===== config.mk =====
export PLATFORM = asap7
export DESIGN_NAME = core_bus_arb_flat
export DESIGN_NICKNAME = d
export VERILOG_FILES = /design/src/rtl/core_bus_arb_if.sv /design/src/rtl/core_bus_arb.sv /design/src/flat_wrapper.sv
export SDC_FILE = /design/constraint.sdc
export NUM_CORES = 1
export LEC_CHECK = 0
export CAP_MARGIN = 20
export CORE_MARGIN = 1
export CORE_UTILIZATION = 60
export CORNER = BC
export CTS_BUF_LIST = BUFx16f_ASAP7_75t_R
export CTS_CLUSTER_SIZE = 28
export DETAILED_ROUTE_END_ITERATION = 12
export DONT_BUFFER_PORTS = 1
export PLACE_DENSITY = 0.78
export SYNTH_ARGS = -nofsm -noshare
export SYNTH_HDL_FRONTEND = slang
export SYNTH_SLANG_ARGS = --single-unit

===== constraint.sdc =====
# times in ps, capacitances in fF
create_clock -name clk -period 300 [get_ports clk]
set_input_delay 30 -clock clk [delete_from_list [all_inputs] [get_ports clk]]
set_output_delay 30 -clock clk [all_outputs]
set_load 0.5 [all_outputs]

===== src/rtl/core_bus_arb_if.sv =====
// Request/response bundle between three bus masters, the arbiter and one slave.
// The slave modport is the arbiter's view; the master modport is the environment's view.
interface core_bus_arb_if;
  logic        m0_req,   m1_req,   m2_req;
  logic [31:0] m0_addr,  m1_addr,  m2_addr;
  logic        m0_we,    m1_we,    m2_we;
  logic [31:0] m0_wdata, m1_wdata, m2_wdata;
  logic [3:0]  m0_wstrb, m1_wstrb, m2_wstrb;
  logic        m0_gnt,   m1_gnt,   m2_gnt;
  logic        m0_ack,   m1_ack,   m2_ack;
  logic        m0_err,   m1_err,   m2_err;
  logic [31:0] m0_rdata, m1_rdata, m2_rdata;

  logic        s_req;
  logic [31:0] s_addr;
  logic        s_we;
  logic [31:0] s_wdata;
  logic [3:0]  s_wstrb;
  logic        s_ack;
  logic [31:0] s_rdata;

  modport slave (
    input  m0_req, m1_req, m2_req, m0_addr, m1_addr, m2_addr, m0_we, m1_we, m2_we,
    input  m0_wdata, m1_wdata, m2_wdata, m0_wstrb, m1_wstrb, m2_wstrb,
    output m0_gnt, m1_gnt, m2_gnt, m0_ack, m1_ack, m2_ack, m0_err, m1_err, m2_err,
    output m0_rdata, m1_rdata, m2_rdata,
    output s_req, s_addr, s_we, s_wdata, s_wstrb,
    input  s_ack, s_rdata
  );

  modport master (
    output m0_req, m1_req, m2_req, m0_addr, m1_addr, m2_addr, m0_we, m1_we, m2_we,
    output m0_wdata, m1_wdata, m2_wdata, m0_wstrb, m1_wstrb, m2_wstrb,
    input  m0_gnt, m1_gnt, m2_gnt, m0_ack, m1_ack, m2_ack, m0_err, m1_err, m2_err,
    input  m0_rdata, m1_rdata, m2_rdata,
    input  s_req, s_addr, s_we, s_wdata, s_wstrb,
    output s_ack, s_rdata
  );
endinterface


===== src/rtl/core_bus_arb.sv =====
// Three-master single-slave bus arbiter: fixed priority m2 > m1 > m0 with m0 starvation
// override, one transaction in flight, BUSY timeout with error response.
module core_bus_arb #(
  parameter int unsigned TIMEOUT    = 16,
  parameter int unsigned STARVE_MAX = 4
) (
  input  logic          clk,
  input  logic          rst,
  core_bus_arb_if.slave bus,
  output logic          hold_flag_out
);
  localparam int unsigned TmoW = (TIMEOUT > 1) ? $clog2(TIMEOUT) : 1;
  localparam logic [TmoW-1:0] TmoLast = TmoW'(TIMEOUT - 1);

  typedef enum logic [1:0] {Idle, Busy, Done} state_e;

  state_e      state_q, state_d;
  logic [1:0]  win_q, win_d;
  logic [31:0] addr_q, addr_d;
  logic        we_q, we_d;
  logic [31:0] wdata_q, wdata_d;
  logic [3:0]  wstrb_q, wstrb_d;
  logic [31:0] rdata_q, rdata_d;
  logic        err_q, err_d;
  logic [2:0]  starve_q, starve_d;
  logic [TmoW-1:0] tmo_q, tmo_d;

  logic        any_req, starve_hit;
  logic [1:0]  pick;
  logic        busy, done;
  logic [2:0]  gnt, ack;

  assign any_req    = bus.m0_req | bus.m1_req | bus.m2_req;
  assign starve_hit = ({29'b0, starve_q} >= STARVE_MAX);

  always_comb begin
    if (bus.m0_req && starve_hit) pick = 2'd0;
    else if (bus.m2_req)          pick = 2'd2;
    else if (bus.m1_req)          pick = 2'd1;
    else                          pick = 2'd0;
  end

  always_ff @(posedge clk or posedge rst) begin
    if (rst) begin
      state_q  <= Idle;
      win_q    <= '0;
      addr_q   <= '0;
      we_q     <= 1'b0;
      wdata_q  <= '0;
      wstrb_q  <= '0;
      rdata_q  <= '0;
      err_q    <= 1'b0;
      starve_q <= '0;
      tmo_q    <= '0;
    end else begin
      state_q  <= state_d;
      win_q    <= win_d;
      addr_q   <= addr_d;
      we_q     <= we_d;
      wdata_q  <= wdata_d;
      wstrb_q  <= wstrb_d;
      rdata_q  <= rdata_d;
      err_q    <= err_d;
      starve_q <= starve_d;
      tmo_q    <= tmo_d;
    end
  end

  always_comb begin
    state_d  = state_q;
    win_d    = win_q;
    addr_d   = addr_q;
    we_d     = we_q;
    wdata_d  = wdata_q;
    wstrb_d  = wstrb_q;
    rdata_d  = rdata_q;
    err_d    = err_q;
    starve_d = starve_q;
    tmo_d    = tmo_q;
    unique case (state_q)
      Idle: begin
        if (any_req) begin
          state_d = Busy;
          win_d   = pick;
          tmo_d   = '0;
          unique case (pick)
            2'd2: begin
              addr_d = bus.m2_addr; we_d = bus.m2_we; wdata_d = bus.m2_wdata; wstrb_d = bus.m2_wstrb;
            end
            2'd1: begin
              addr_d = bus.m1_addr; we_d = bus.m1_we; wdata_d = bus.m1_wdata; wstrb_d = bus.m1_wstrb;
            end
            default: begin
              addr_d = bus.m0_addr; we_d = bus.m0_we; wdata_d = bus.m0_wdata; wstrb_d = bus.m0_wstrb;
            end
          endcase
          if (bus.m0_req) begin
            if (pick == 2'd0)           starve_d = '0;
            else if (starve_q != 3'd7)  starve_d = starve_q + 3'd1;
          end
        end
      end
      Busy: begin
        // A late ack on the timeout edge still wins over the error.
        if (bus.s_ack) begin
          state_d = Done;
          rdata_d = bus.s_rdata;
          err_d   = 1'b0;
        end else if (tmo_q == TmoLast) begin
          state_d = Done;
          rdata_d = '0;
          err_d   = 1'b1;
        end else begin
          tmo_d = tmo_q + 1'b1;
        end
      end
      Done:    state_d = Idle;
      default: state_d = Idle;
    endcase
    if (!bus.m0_req) starve_d = '0;
  end

  always_comb begin
    busy = (state_q == Busy);
    done = (state_q == Done);
    gnt  = busy ? (3'b001 << win_q) : 3'b000;
    ack  = done ? (3'b001 << win_q) : 3'b000;

    bus.s_req   = busy;
    bus.s_addr  = busy ? addr_q  : '0;
    bus.s_we    = busy & we_q;
    bus.s_wdata = busy ? wdata_q : '0;
    bus.s_wstrb = busy ? wstrb_q : '0;

    bus.m0_gnt   = gnt[0];
    bus.m1_gnt   = gnt[1];
    bus.m2_gnt   = gnt[2];
    bus.m0_ack   = ack[0];
    bus.m1_ack   = ack[1];
    bus.m2_ack   = ack[2];
    bus.m0_err   = ack[0] & err_q;
    bus.m1_err   = ack[1] & err_q;
    bus.m2_err   = ack[2] & err_q;
    bus.m0_rdata = ack[0] ? rdata_q : '0;
    bus.m1_rdata = ack[1] ? rdata_q : '0;
    bus.m2_rdata = ack[2] ? rdata_q : '0;

    hold_flag_out = bus.m1_req & ~ack[1];
  end
endmodule


===== src/flat_wrapper.sv =====
// flat-port wrapper written by rule: the top's interface ports become plain ports
module core_bus_arb_flat 
#(
  parameter int unsigned TIMEOUT    = 16,
  parameter int unsigned STARVE_MAX = 4
)
  (clk, rst, hold_flag_out, bus_m0_req, bus_m1_req, bus_m2_req, bus_m0_addr, bus_m1_addr, bus_m2_addr, bus_m0_we, bus_m1_we, bus_m2_we, bus_m0_wdata, bus_m1_wdata, bus_m2_wdata, bus_m0_wstrb, bus_m1_wstrb, bus_m2_wstrb, bus_m0_gnt, bus_m1_gnt, bus_m2_gnt, bus_m0_ack, bus_m1_ack, bus_m2_ack, bus_m0_err, bus_m1_err, bus_m2_err, bus_m0_rdata, bus_m1_rdata, bus_m2_rdata, bus_s_req, bus_s_addr, bus_s_we, bus_s_wdata, bus_s_wstrb, bus_s_ack, bus_s_rdata);
  core_bus_arb_if bus_i ();
  input  logic clk;
  input  logic rst;
  output logic hold_flag_out;
  input wire logic [$bits(bus_i.m0_req)-1:0] bus_m0_req;
  input wire logic [$bits(bus_i.m1_req)-1:0] bus_m1_req;
  input wire logic [$bits(bus_i.m2_req)-1:0] bus_m2_req;
  input wire logic [$bits(bus_i.m0_addr)-1:0] bus_m0_addr;
  input wire logic [$bits(bus_i.m1_addr)-1:0] bus_m1_addr;
  input wire logic [$bits(bus_i.m2_addr)-1:0] bus_m2_addr;
  input wire logic [$bits(bus_i.m0_we)-1:0] bus_m0_we;
  input wire logic [$bits(bus_i.m1_we)-1:0] bus_m1_we;
  input wire logic [$bits(bus_i.m2_we)-1:0] bus_m2_we;
  input wire logic [$bits(bus_i.m0_wdata)-1:0] bus_m0_wdata;
  input wire logic [$bits(bus_i.m1_wdata)-1:0] bus_m1_wdata;
  input wire logic [$bits(bus_i.m2_wdata)-1:0] bus_m2_wdata;
  input wire logic [$bits(bus_i.m0_wstrb)-1:0] bus_m0_wstrb;
  input wire logic [$bits(bus_i.m1_wstrb)-1:0] bus_m1_wstrb;
  input wire logic [$bits(bus_i.m2_wstrb)-1:0] bus_m2_wstrb;
  output wire logic [$bits(bus_i.m0_gnt)-1:0] bus_m0_gnt;
  output wire logic [$bits(bus_i.m1_gnt)-1:0] bus_m1_gnt;
  output wire logic [$bits(bus_i.m2_gnt)-1:0] bus_m2_gnt;
  output wire logic [$bits(bus_i.m0_ack)-1:0] bus_m0_ack;
  output wire logic [$bits(bus_i.m1_ack)-1:0] bus_m1_ack;
  output wire logic [$bits(bus_i.m2_ack)-1:0] bus_m2_ack;
  output wire logic [$bits(bus_i.m0_err)-1:0] bus_m0_err;
  output wire logic [$bits(bus_i.m1_err)-1:0] bus_m1_err;
  output wire logic [$bits(bus_i.m2_err)-1:0] bus_m2_err;
  output wire logic [$bits(bus_i.m0_rdata)-1:0] bus_m0_rdata;
  output wire logic [$bits(bus_i.m1_rdata)-1:0] bus_m1_rdata;
  output wire logic [$bits(bus_i.m2_rdata)-1:0] bus_m2_rdata;
  output wire logic [$bits(bus_i.s_req)-1:0] bus_s_req;
  output wire logic [$bits(bus_i.s_addr)-1:0] bus_s_addr;
  output wire logic [$bits(bus_i.s_we)-1:0] bus_s_we;
  output wire logic [$bits(bus_i.s_wdata)-1:0] bus_s_wdata;
  output wire logic [$bits(bus_i.s_wstrb)-1:0] bus_s_wstrb;
  input wire logic [$bits(bus_i.s_ack)-1:0] bus_s_ack;
  input wire logic [$bits(bus_i.s_rdata)-1:0] bus_s_rdata;
  assign bus_i.m0_req = bus_m0_req;
  assign bus_i.m1_req = bus_m1_req;
  assign bus_i.m2_req = bus_m2_req;
  assign bus_i.m0_addr = bus_m0_addr;
  assign bus_i.m1_addr = bus_m1_addr;
  assign bus_i.m2_addr = bus_m2_addr;
  assign bus_i.m0_we = bus_m0_we;
  assign bus_i.m1_we = bus_m1_we;
  assign bus_i.m2_we = bus_m2_we;
  assign bus_i.m0_wdata = bus_m0_wdata;
  assign bus_i.m1_wdata = bus_m1_wdata;
  assign bus_i.m2_wdata = bus_m2_wdata;
  assign bus_i.m0_wstrb = bus_m0_wstrb;
  assign bus_i.m1_wstrb = bus_m1_wstrb;
  assign bus_i.m2_wstrb = bus_m2_wstrb;
  assign bus_m0_gnt = bus_i.m0_gnt;
  assign bus_m1_gnt = bus_i.m1_gnt;
  assign bus_m2_gnt = bus_i.m2_gnt;
  assign bus_m0_ack = bus_i.m0_ack;
  assign bus_m1_ack = bus_i.m1_ack;
  assign bus_m2_ack = bus_i.m2_ack;
  assign bus_m0_err = bus_i.m0_err;
  assign bus_m1_err = bus_i.m1_err;
  assign bus_m2_err = bus_i.m2_err;
  assign bus_m0_rdata = bus_i.m0_rdata;
  assign bus_m1_rdata = bus_i.m1_rdata;
  assign bus_m2_rdata = bus_i.m2_rdata;
  assign bus_s_req = bus_i.s_req;
  assign bus_s_addr = bus_i.s_addr;
  assign bus_s_we = bus_i.s_we;
  assign bus_s_wdata = bus_i.s_wdata;
  assign bus_s_wstrb = bus_i.s_wstrb;
  assign bus_i.s_ack = bus_s_ack;
  assign bus_i.s_rdata = bus_s_rdata;
  core_bus_arb #(.TIMEOUT(TIMEOUT), .STARVE_MAX(STARVE_MAX)) u_core (.clk(clk), .rst(rst), .bus(bus_i), .hold_flag_out(hold_flag_out));
endmodule

==> results.json, run 1 <==
{
  "worstSetupEndpointType": "output port",
  "worst_pin_slew_ps": 180,
  "crit_fanout": 34,
  "period_needed_ps": 264,
  "wl_m4_um": 430,
  "rows": 47,
  "cts_tree": "built",
  "dp.cells": 842,
  "crit_family": "simple AND/OR/NAND/NOR gates",
  "skew_ps": 3.21,
  "vdd_drop_max_uv": 10000,
  "maxCapViolations": 0,
  "grtUsageTotal_pct": 13.2,
  "timing.fmax_mhz": 3790,
  "ys_warn_count": 1,
  "synth_area_leaders": "DFFASRHQNx1 42%, NOR2x1 17%, AO222x2 12%",
  "wl_per_cell_um": 2.65,
  "place_area_um2": 104,
  "fin_util_pct": 70.6,
  "grt_pass1_vias": 7408,
  "setup_violations": 0,
  "synth_most_common_cell": "NOR2x1",
  "cts_setup_buffers": 0,
  "core_um2": 164,
  "synth_flop_cell": "DFFASRHQNx1",
  "grt_pass1_wl_um": 3830,
  "status": "finished, final reports clean",
  "synth_common_cells": "201 x NOR2x1, 113 x DFFASRHQNx1, 74 x OA21x2",
  "grt_overflow": 0,
  "start_util_pct": 61.7,
  "antenna_cells": 0,
  "wl_um": 2500,
  "nets": 1080,
  "fillers": 789,
  "vias": 7711,
  "synth_seq_cells": 113,
  "combPwrFrac_pct": 39.3,
  "route.detailed.drc": 0,
  "path_cells": "INVx1 -> OR3x1 -> OR2x2 -> NOR2x1",
  "stdcell_count": 942,
  "viasPerCell": 8.19,
  "firstDrtPassIters": 4,
  "h-tree-depth": 4,
  "cts_buffers": 17,
  "yosys.area.top_type": "DFFASRHQNx1",
  "switching_share_pct": 37.2,
  "cts.sinks": 113,
  "rsz0062_at_grt": "no",
  "clk_latency_ps": 45,
  "slew_headroom_pct": 43.7,
  "crit_path_max_incr_delay_ps": 57,
  "tns_ps": 0,
  "fp.dieW_um": 15.0,
  "drive_gt1_share_pct": 32.1,
  "io_buffers": 0,
  "finalHoldViolations": 0,
  "syn_area_um2": 101,
  "clock_power_share_pct": 23.3,
  "clk_root_buffer_cell": "BUFx16f",
  "internal_power_uw": 2210,
  "stdcell_area_um2": 116,
  "p_sw_uw": 1300,
  "worstSetupPathType": "flip-flop to output port",
  "cts_buffer_depth": 2,
  "cpMaxStageDelayCell": "OR2x2",
  "dieArea_um2": 224,
  "yosysTopAreaCellShare_pct": 42.4,
  "cp.required_ps": 270,
  "maxSlewViolCount": 0,
  "regToRegSetupSlack_ps": 64,
  "globalplace.congestion": 0.580,
  "period_share_pct": 88.0,
  "hp-class": "input port to flip-flop",
  "grt_max_degree": 74,
  "wl_m2_um": 712,
  "arrival_ps": 234,
  "area_growth_pct": 14.6,
  "post_cts_resized": 0,
  "power.leakage_uw": 0.0507,
  "clk_pin_slew_ps": 9,
  "ant_nets": 0,
  "crit_buf_inv": 1,
  "async_reset_ff_share_pct": 100,
  "synth_seq_area_share_pct": 42.4,
  "powerDensity_mw_per_mm2": 30300,
  "synth_cells": 696,
  "drt-initial-drc-count": 243,
  "synth_cell_types": 27,
  "dp_hpwl_um": 1840,
  "cts.hold.buffers_added": 68,
  "syn_area_per_cell_um2": 0.145,
  "fp.dieH_um": 15.0,
  "start_kind": "flip-flop",
  "pin_count": 421,
  "wl_m3_um": 1150,
  "p_seq_share_pct": 37.4
}
==> cell type report <==
| type | count | area [um2] | share of cell area [%] |
|---|---|---|---|
| multi-input cells | 491 | 51.5 | 44.6 |
| flip-flops and latches | 113 | 42.8 | 37.0 |
| repair buffers | 82 | 6.42 | 5.55 |
| clock buffers | 17 | 5.45 | 4.71 |
| tie cells | 113 | 4.94 | 4.27 |
| well taps | 94 | 2.74 | 2.37 |
| clock inverters | 15 | 0.962 | 0.832 |
| inverters | 17 | 0.787 | 0.681 |
==> worst paths after layout <==
check / start / to / cells after the start
worst min register to register: u_core.tmo_q[3] / u_core.tmo_q[3] / 1
max in group asynchronous: rst / u_core.tmo_q[0] / 2
worst max register to register: u_core.state_q[1] / u_core.tmo_q[3] / 5
worst max-delay path: u_core.state_q[0] / bus_m0_rdata[1] / 4
worst min-delay path: bus_s_ack / u_core.rdata_q[4] / 2
min in group asynchronous: rst / u_core.rdata_q[4] / 1
==> cells in the final DEF (no fill, tap or decap), types with 3 or more instances in the layout <==
master and instances:
AND2x2 6, AND3x1 7, AO21x1 8, AO222x2 68, AO32x1 32, BUFx16f 17, BUFx2 68, BUFx3 10
BUFx6f 4, DFFASRHQNx1 113, INVx1 16, INVx2 9, INVx3 6, NAND2x1 71, NOR2x1 201, OA21x2 74
OAI21x1 4, OR2x2 4, OR4x1 3, TIEHIx1 113
==> kinds of logic (layout without fill, tap and decap cells) <==
family / Yosys count / count (layout) / synth area share, %
AO/OA/AOI/OAI: 194 / 194 / 25.2
buffers and inverters: 91 / 131 / 6.56
flip-flops: 113 / 113 / 42.4
other: 1 / 113 / 0.0433
AND/OR/NAND/NOR: 297 / 297 / 25.8
==> power groups by stage <==
| stage | Clock [uW] | Combinational, uW | Sequential, uW |
|---|---|---|---|
| finish | 819 | 1380 | 1310 |
| CTS | 824 | 1370 | 1310 |
| global route | 844 | 1440 | 1330 |
| global placement | 0 | 1240 | 1310 |
| detailed placement | 0 | 1260 | 1310 |
| floorplan | 0 | 1180 | 1280 |
==> layer usage <==
metal  share of wire (%)  GRT usage (%)
M2                    29           25.1
M3                    46           25.7
M6                     0              0
M7                     0              0
M4                    17           7.97
M5                   8.1           6.44
==> flip-flops by register name, indices dropped and copies added (netlist names) <==
register and flops:
u_core.state_q 2, u_core.rdata_q 32, u_core.wstrb_q 4, u_core.addr_q 32, u_core.wdata_q 32, u_core.win_q 2, u_core.starve_q 3, u_core.we_q 1
u_core.tmo_q 4, u_core.err_q 1
==> stage by stage <==
stage | total power [uW] | hold slack (ps) | setup slack, ps
2_1_floorplan | 2470 | 29.5 | 61.1
3_3_place_gp | 2550 | 32.0 | 80.0
3_5_place_dp | 2580 | 32.4 | 75.8
4_1_cts | 3500 | 0.597 | 39.5
5_1_grt | 3620 | 0.788 | 32.4
6_report | 3510 | 1.15 | 35.9
Power figures use the tool's default switching activity.
==> inputs of run 2 (changes only) <==
RECOVER_POWER = 25   (was unset)
==> run 2 against run 1 <==
Compared with the run above:
- total power about the same
- critical path type unchanged
- final cell count unchanged
- clock power about the same
- clock-buffer cell count unchanged
- critical endpoint unchanged
- cell area about the same
- combinational power about the same
- largest power group unchanged
- largest cell class unchanged
==> results.json, run 2 (synthesis results as in run 1) <==
{
  "status": "finished, final reports clean",
  "switching_share_pct": 37.2,
  "start_util_pct": 61.7,
  "fp.dieH_um": 15.0,
  "cts_buffers": 17,
  "hp-class": "input port to flip-flop",
  "power.leakage_uw": 0.0506,
  "reg_top3": "u_core.addr_q (32), u_core.rdata_q (32), u_core.wdata_q (32)",
  "maxSlewViolCount": 0,
  "period_needed_ps": 264,
  "crit_fanout": 34,
  "p_sw_uw": 1300,
  "cts.sinks": 113,
  "worstSetupPathType": "flip-flop to output port",
  "setup_violations": 0,
  "viasPerCell": 8.19,
  "rows": 47,
  "internal_power_uw": 2210,
  "grtUsageTotal_pct": 13.2,
  "grt_overflow": 0,
  "globalplace.congestion": 0.580,
  "finalHoldViolations": 0,
  "place_area_um2": 104,
  "fillers": 788,
  "pin_count": 421,
  "layout_commonest_cell": "NOR2x1",
  "dp_slack_ps": 75.8,
  "clock_power_share_pct": 23.3,
  "tns_ps": 0,
  "drive_gt1_share_pct": 32.0,
  "firstDrtPassIters": 4,
  "clk_pin_slew_ps": 9,
  "dieArea_um2": 224,
  "cp.required_ps": 270,
  "wl_um": 2500,
  "route.detailed.drc": 0,
  "p_seq_share_pct": 37.4,
  "vdd_drop_max_uv": 10000,
  "clk_root_buffer_cell": "BUFx16f",
  "worst_pin_slew_ps": 282,
  "period_share_pct": 88.0,
  "area_growth_pct": 14.5,
  "core_um2": 164,
  "arrival_ps": 234,
  "clk_latency_ps": 45,
  "fin_worst_hold_slack_ps": 1.14,
  "h-tree-depth": 4,
  "rsz0062_at_grt": "no",
  "start_kind": "flip-flop",
  "drt-initial-drc-count": 244,
  "wl_per_cell_um": 2.65,
  "skew_ps": 3.21,
  "p_total_uw": 3510,
  "timing.fmax_mhz": 3790,
  "dp_hpwl_um": 1840,
  "grt_pass1_vias": 7408,
  "cts_tree": "built",
  "nets": 1080,
  "powerDensity_mw_per_mm2": 30400,
  "grt_pass1_wl_um": 3830,
  "combPwrFrac_pct": 39.3,
  "io_buffers": 0,
  "slew_headroom_pct": 12.0,
  "grt_max_degree": 74,
  "cts_buffer_depth": 2,
  "fp.dieW_um": 15.0,
  "antenna_cells": 0,
  "vias": 7711,
  "post_cts_resized": 0,
  "layout_setup_ws_ps": 35.9,
  "worstSetupEndpointType": "output port",
  "maxCapViolations": 0,
  "final_cell_mix": "201 x NOR2x1, 113 x DFFASRHQNx1, 113 x TIEHIx1",
  "stdcell_area_um2": 116,
  "ant_nets": 0
}
==> run 2: cell type report <==
type | count | area (um2) | area share (%)
inverters | 17 | 0.773 | 0.668
clock inverters | 15 | 0.962 | 0.832
well taps | 94 | 2.74 | 2.37
repair buffers | 82 | 6.37 | 5.51
flip-flops and latches | 113 | 42.8 | 37.0
clock buffers | 17 | 5.45 | 4.72
multi-input cells | 491 | 51.5 | 44.6
tie cells | 113 | 4.94 | 4.27
==> run 2: stage by stage <==
stage               utilization (%)  instances
floorplan                         -        808
global placement               63.7        842
detailed placement             63.7        842
CTS                            70.6        942
global route                   70.6        942
finish                         70.6        942
==> run 2: power groups by stage <==
stage	logic (uW)	clock network, uW	registers, uW
after floorplan	1180	0	1280
after CTS	1370	824	1310
final	1380	819	1310
after global placement	1240	0	1310
after global routing	1440	844	1330
after detailed placement	1260	0	1310
==> run 2: final timing paths <==
path,cells after the start,endpoint,startpoint,slack [ps]
hold reg to reg,1,u_core.tmo_q[3],u_core.tmo_q[3],41
hold / removal,2,u_core.rdata_q[4],bus_s_ack,1
setup / recovery,4,bus_m0_rdata[1],u_core.state_q[0],36
setup reg to reg,5,u_core.tmo_q[3],u_core.state_q[1],64
min in group asynchronous,1,u_core.rdata_q[4],rst,44
max in group asynchronous,2,u_core.tmo_q[0],rst,137
==> run 2: per-layer routing <==
layer / wire, um / track usage (%)
M3: 1150 / 25.7
M5: 203 / 6.44
M6: 0 / 0
M7: 0 / 0
M4: 430 / 7.97
M2: 712 / 25.1
==> run 2: what timing repair did <==
| action | CTS | global route |
|---|---|---|
| hold buffers | 68 | 0 |
| hold endpoints to repair | 38 | 0 |
| setup buffers | 0 | 0 |
==> run 2: worst max-delay path: stages (launching register included) <==
cell and delay, ps:
DFFASRHQNx1 46, INVx1 21, OR3x1 26, OR2x2 57
NOR2x1 18
==> inputs of run 3 (changes only) <==
MAX_ROUTING_LAYER = M5   (was unset)
==> run 3 against run 2 <==
Compared with the run above:
- sequential power barely moved
- cell area rose by 1.2%
- via count rose by 0.60%
- fmax fell by 3.8%
- worst hold slack improved by 1.9 ps
- total power fell by 0.23%
- combinational power barely moved
- clock skew rose by 0.058 ps
- worst setup slack got worse by 11 ps
- global-route usage rose by 4.1 points
- routed wire length rose by 1.8%
- clock power fell by 2.7%
- critical endpoint is now bus_s_addr[27]
==> results.json, run 3 (synthesis results as in run 1) <==
{
  "status": "finished, final reports clean",
  "fp.dieH_um": 15.0,
  "reg2reg_depth": 5,
  "drive_gt1_share_pct": 33.4,
  "cts.sinks": 113,
  "internal_power_uw": 2220,
  "globalRoutem2Util_pct": 27.0,
  "cts_buffer_depth": 2,
  "worstSetupPathType": "flip-flop to output port",
  "clk_root_buffer_cell": "BUFx16f",
  "min_to": "u_core.starve_q[1]",
  "dieArea_um2": 224,
  "final_cell_mix": "201 x NOR2x1, 113 x DFFASRHQNx1, 113 x TIEHIx1",
  "combPwrFrac_pct": 39.7,
  "setup_violations": 0,
  "globalplace.congestion": 0.654,
  "antenna_cells": 0,
  "finalHoldViolations": 0,
  "maxSlewViolCount": 0,
  "h-tree-depth": 4,
  "crit_fanout": 73,
  "regToRegSetupSlack_ps": 67,
  "cts_setup_buffers": 0,
  "grt_pass1_vias": 7402,
  "r2r-end": "u_core.tmo_q[3]",
  "p_seq_share_pct": 37.5,
  "dp_hpwl_um": 1820,
  "firstDrtPassIters": 4,
  "timing.fmax_mhz": 3640,
  "period_needed_ps": 275,
  "grt-busiest-layer": "M2",
  "skew_ps": 3.27,
  "start_kind": "flip-flop",
  "r2r-start": "u_core.state_q[1]",
  "worst_pin_slew_ps": 235,
  "reg_top3": "u_core.addr_q (32), u_core.rdata_q (32), u_core.wdata_q (32)",
  "fillers": 769,
  "power.leakage_uw": 0.0514,
  "maxCapViolations": 0,
  "wl_per_cell_um": 2.64,
  "cts.hold.buffers_added": 91,
  "ant_nets": 0,
  "min-delay-start": "bus_m0_req",
  "m3_usage_pct": 24.7,
  "slew_headroom_pct": 26.4,
  "tns_ps": 0,
  "path_cells": "INVx1 -> NAND2x2 -> BUFx6f -> NOR2x1",
  "rsz0062_at_grt": "no",
  "crit_family": "buffers and inverters",
  "nets": 1102,
  "grt_overflow": 0,
  "period_share_pct": 91.5,
  "rows": 47,
  "cts_buffers": 17,
  "grtUsagem4_pct": 6.88,
  "start_util_pct": 61.7,
  "layout_commonest_cell": "NOR2x1",
  "crit_buf_inv": 2,
  "io_buffers": 0,
  "cpMaxStageDelayCell": "DFFASRHQNx1",
  "grtUsageTotal_pct": 17.3,
  "cts_tree": "built",
  "arrival_ps": 245,
  "crit_path_max_incr_delay_ps": 46,
  "seq_area_um2": 42.8,
  "viasPerCell": 8.06,
  "vdd_drop_max_uv": 8980,
  "area_growth_pct": 15.9,
  "switching_share_pct": 36.7,
  "post_cts_resized": 0,
  "core_um2": 164,
  "worstSetupEndpointType": "output port",
  "multi_input_area_um2": 51.5,
  "stdcell_count": 962,
  "clock_power_share_pct": 22.7,
  "hold_depth": 2,
  "wl_um": 2540,
  "grt_pass1_wl_um": 3850,
  "hp-class": "input port to flip-flop",
  "p_sw_uw": 1280,
  "clk_pin_slew_ps": 8,
  "fp.dieW_um": 15.0,
  "clk_latency_ps": 44,
  "vias": 7757,
  "dp.cells": 840,
  "cp.required_ps": 270,
  "route.detailed.drc": 0,
  "powerDensity_mw_per_mm2": 29900,
  "drt-initial-drc-count": 309,
  "pin_count": 421,
  "grt_max_degree": 74
}
[run 3: cell count changes in the layout (fill, tap and decap cells not counted)]
cell	change
BUFx3	-1
INVx2	+2
INVx3	-4
BUFx2	+23
INVx4	-1
INVx1	+1
[run 3: cell type report]
type / count / share of cell area, %
inverters: 17 / 0.661
clock buffers: 17 / 4.66
flip-flops and latches: 113 / 36.6
clock inverters: 13 / 0.636
multi-input cells: 491 / 44.1
tie cells: 113 / 4.22
well taps: 94 / 2.34
repair buffers: 104 / 6.80
[run 3: worst register-to-register path: stages (launching register included)]
cell         delay [ps]
DFFASRHQNx1          60
AND2x2               28
OAI21x1              16
BUFx3                45
AND2x2               58
OAI22x1              11
[run 3: how the worst max path moves through the flow]
stage	start	endpoint	slack, ps	depth (start not counted)
after detailed placement	u_core.state_q[1]	u_core.tmo_q[3]	83	5
after global routing	u_core.state_q[0]	bus_s_addr[27]	25	4
after CTS	u_core.state_q[0]	bus_m2_rdata[4]	40	4
after global placement	u_core.state_q[1]	u_core.tmo_q[3]	85	5
after floorplan	rst	u_core.addr_q[0]	61	1
final	u_core.state_q[0]	bus_s_addr[27]	25	4
[run 3: layer usage]
metal / up-vias / wire [um]
M1: 2705 / -
M2: 4040 / 796
M3: 769 / 1150
M4: 243 / 363
M5: 0 / 236
M6: 0 / 0
M7: - / 0
[run 3: power by group through the flow]
stage	Sequential [uW]	Clock (uW)	Combinational, uW
after floorplan	1280	0	1180
after global placement	1310	0	1240
after detailed placement	1310	0	1250
after CTS	1310	805	1370
after global routing	1330	825	1440
final	1310	797	1390
[run 3: through the flow]
stage	setup WS [ps]	area [um2]	util (%)	hold slack [ps]	total power [uW]
global placement	85.5	104	63.6	32.3	2550
detailed placement	83.4	104	63.6	32.3	2570
finish	25.4	117	71.4	3.08	3500
floorplan	61.1	106	-	29.5	2470
global route	24.6	117	71.4	0.138	3600
CTS	40.0	117	71.5	0.0357	3480
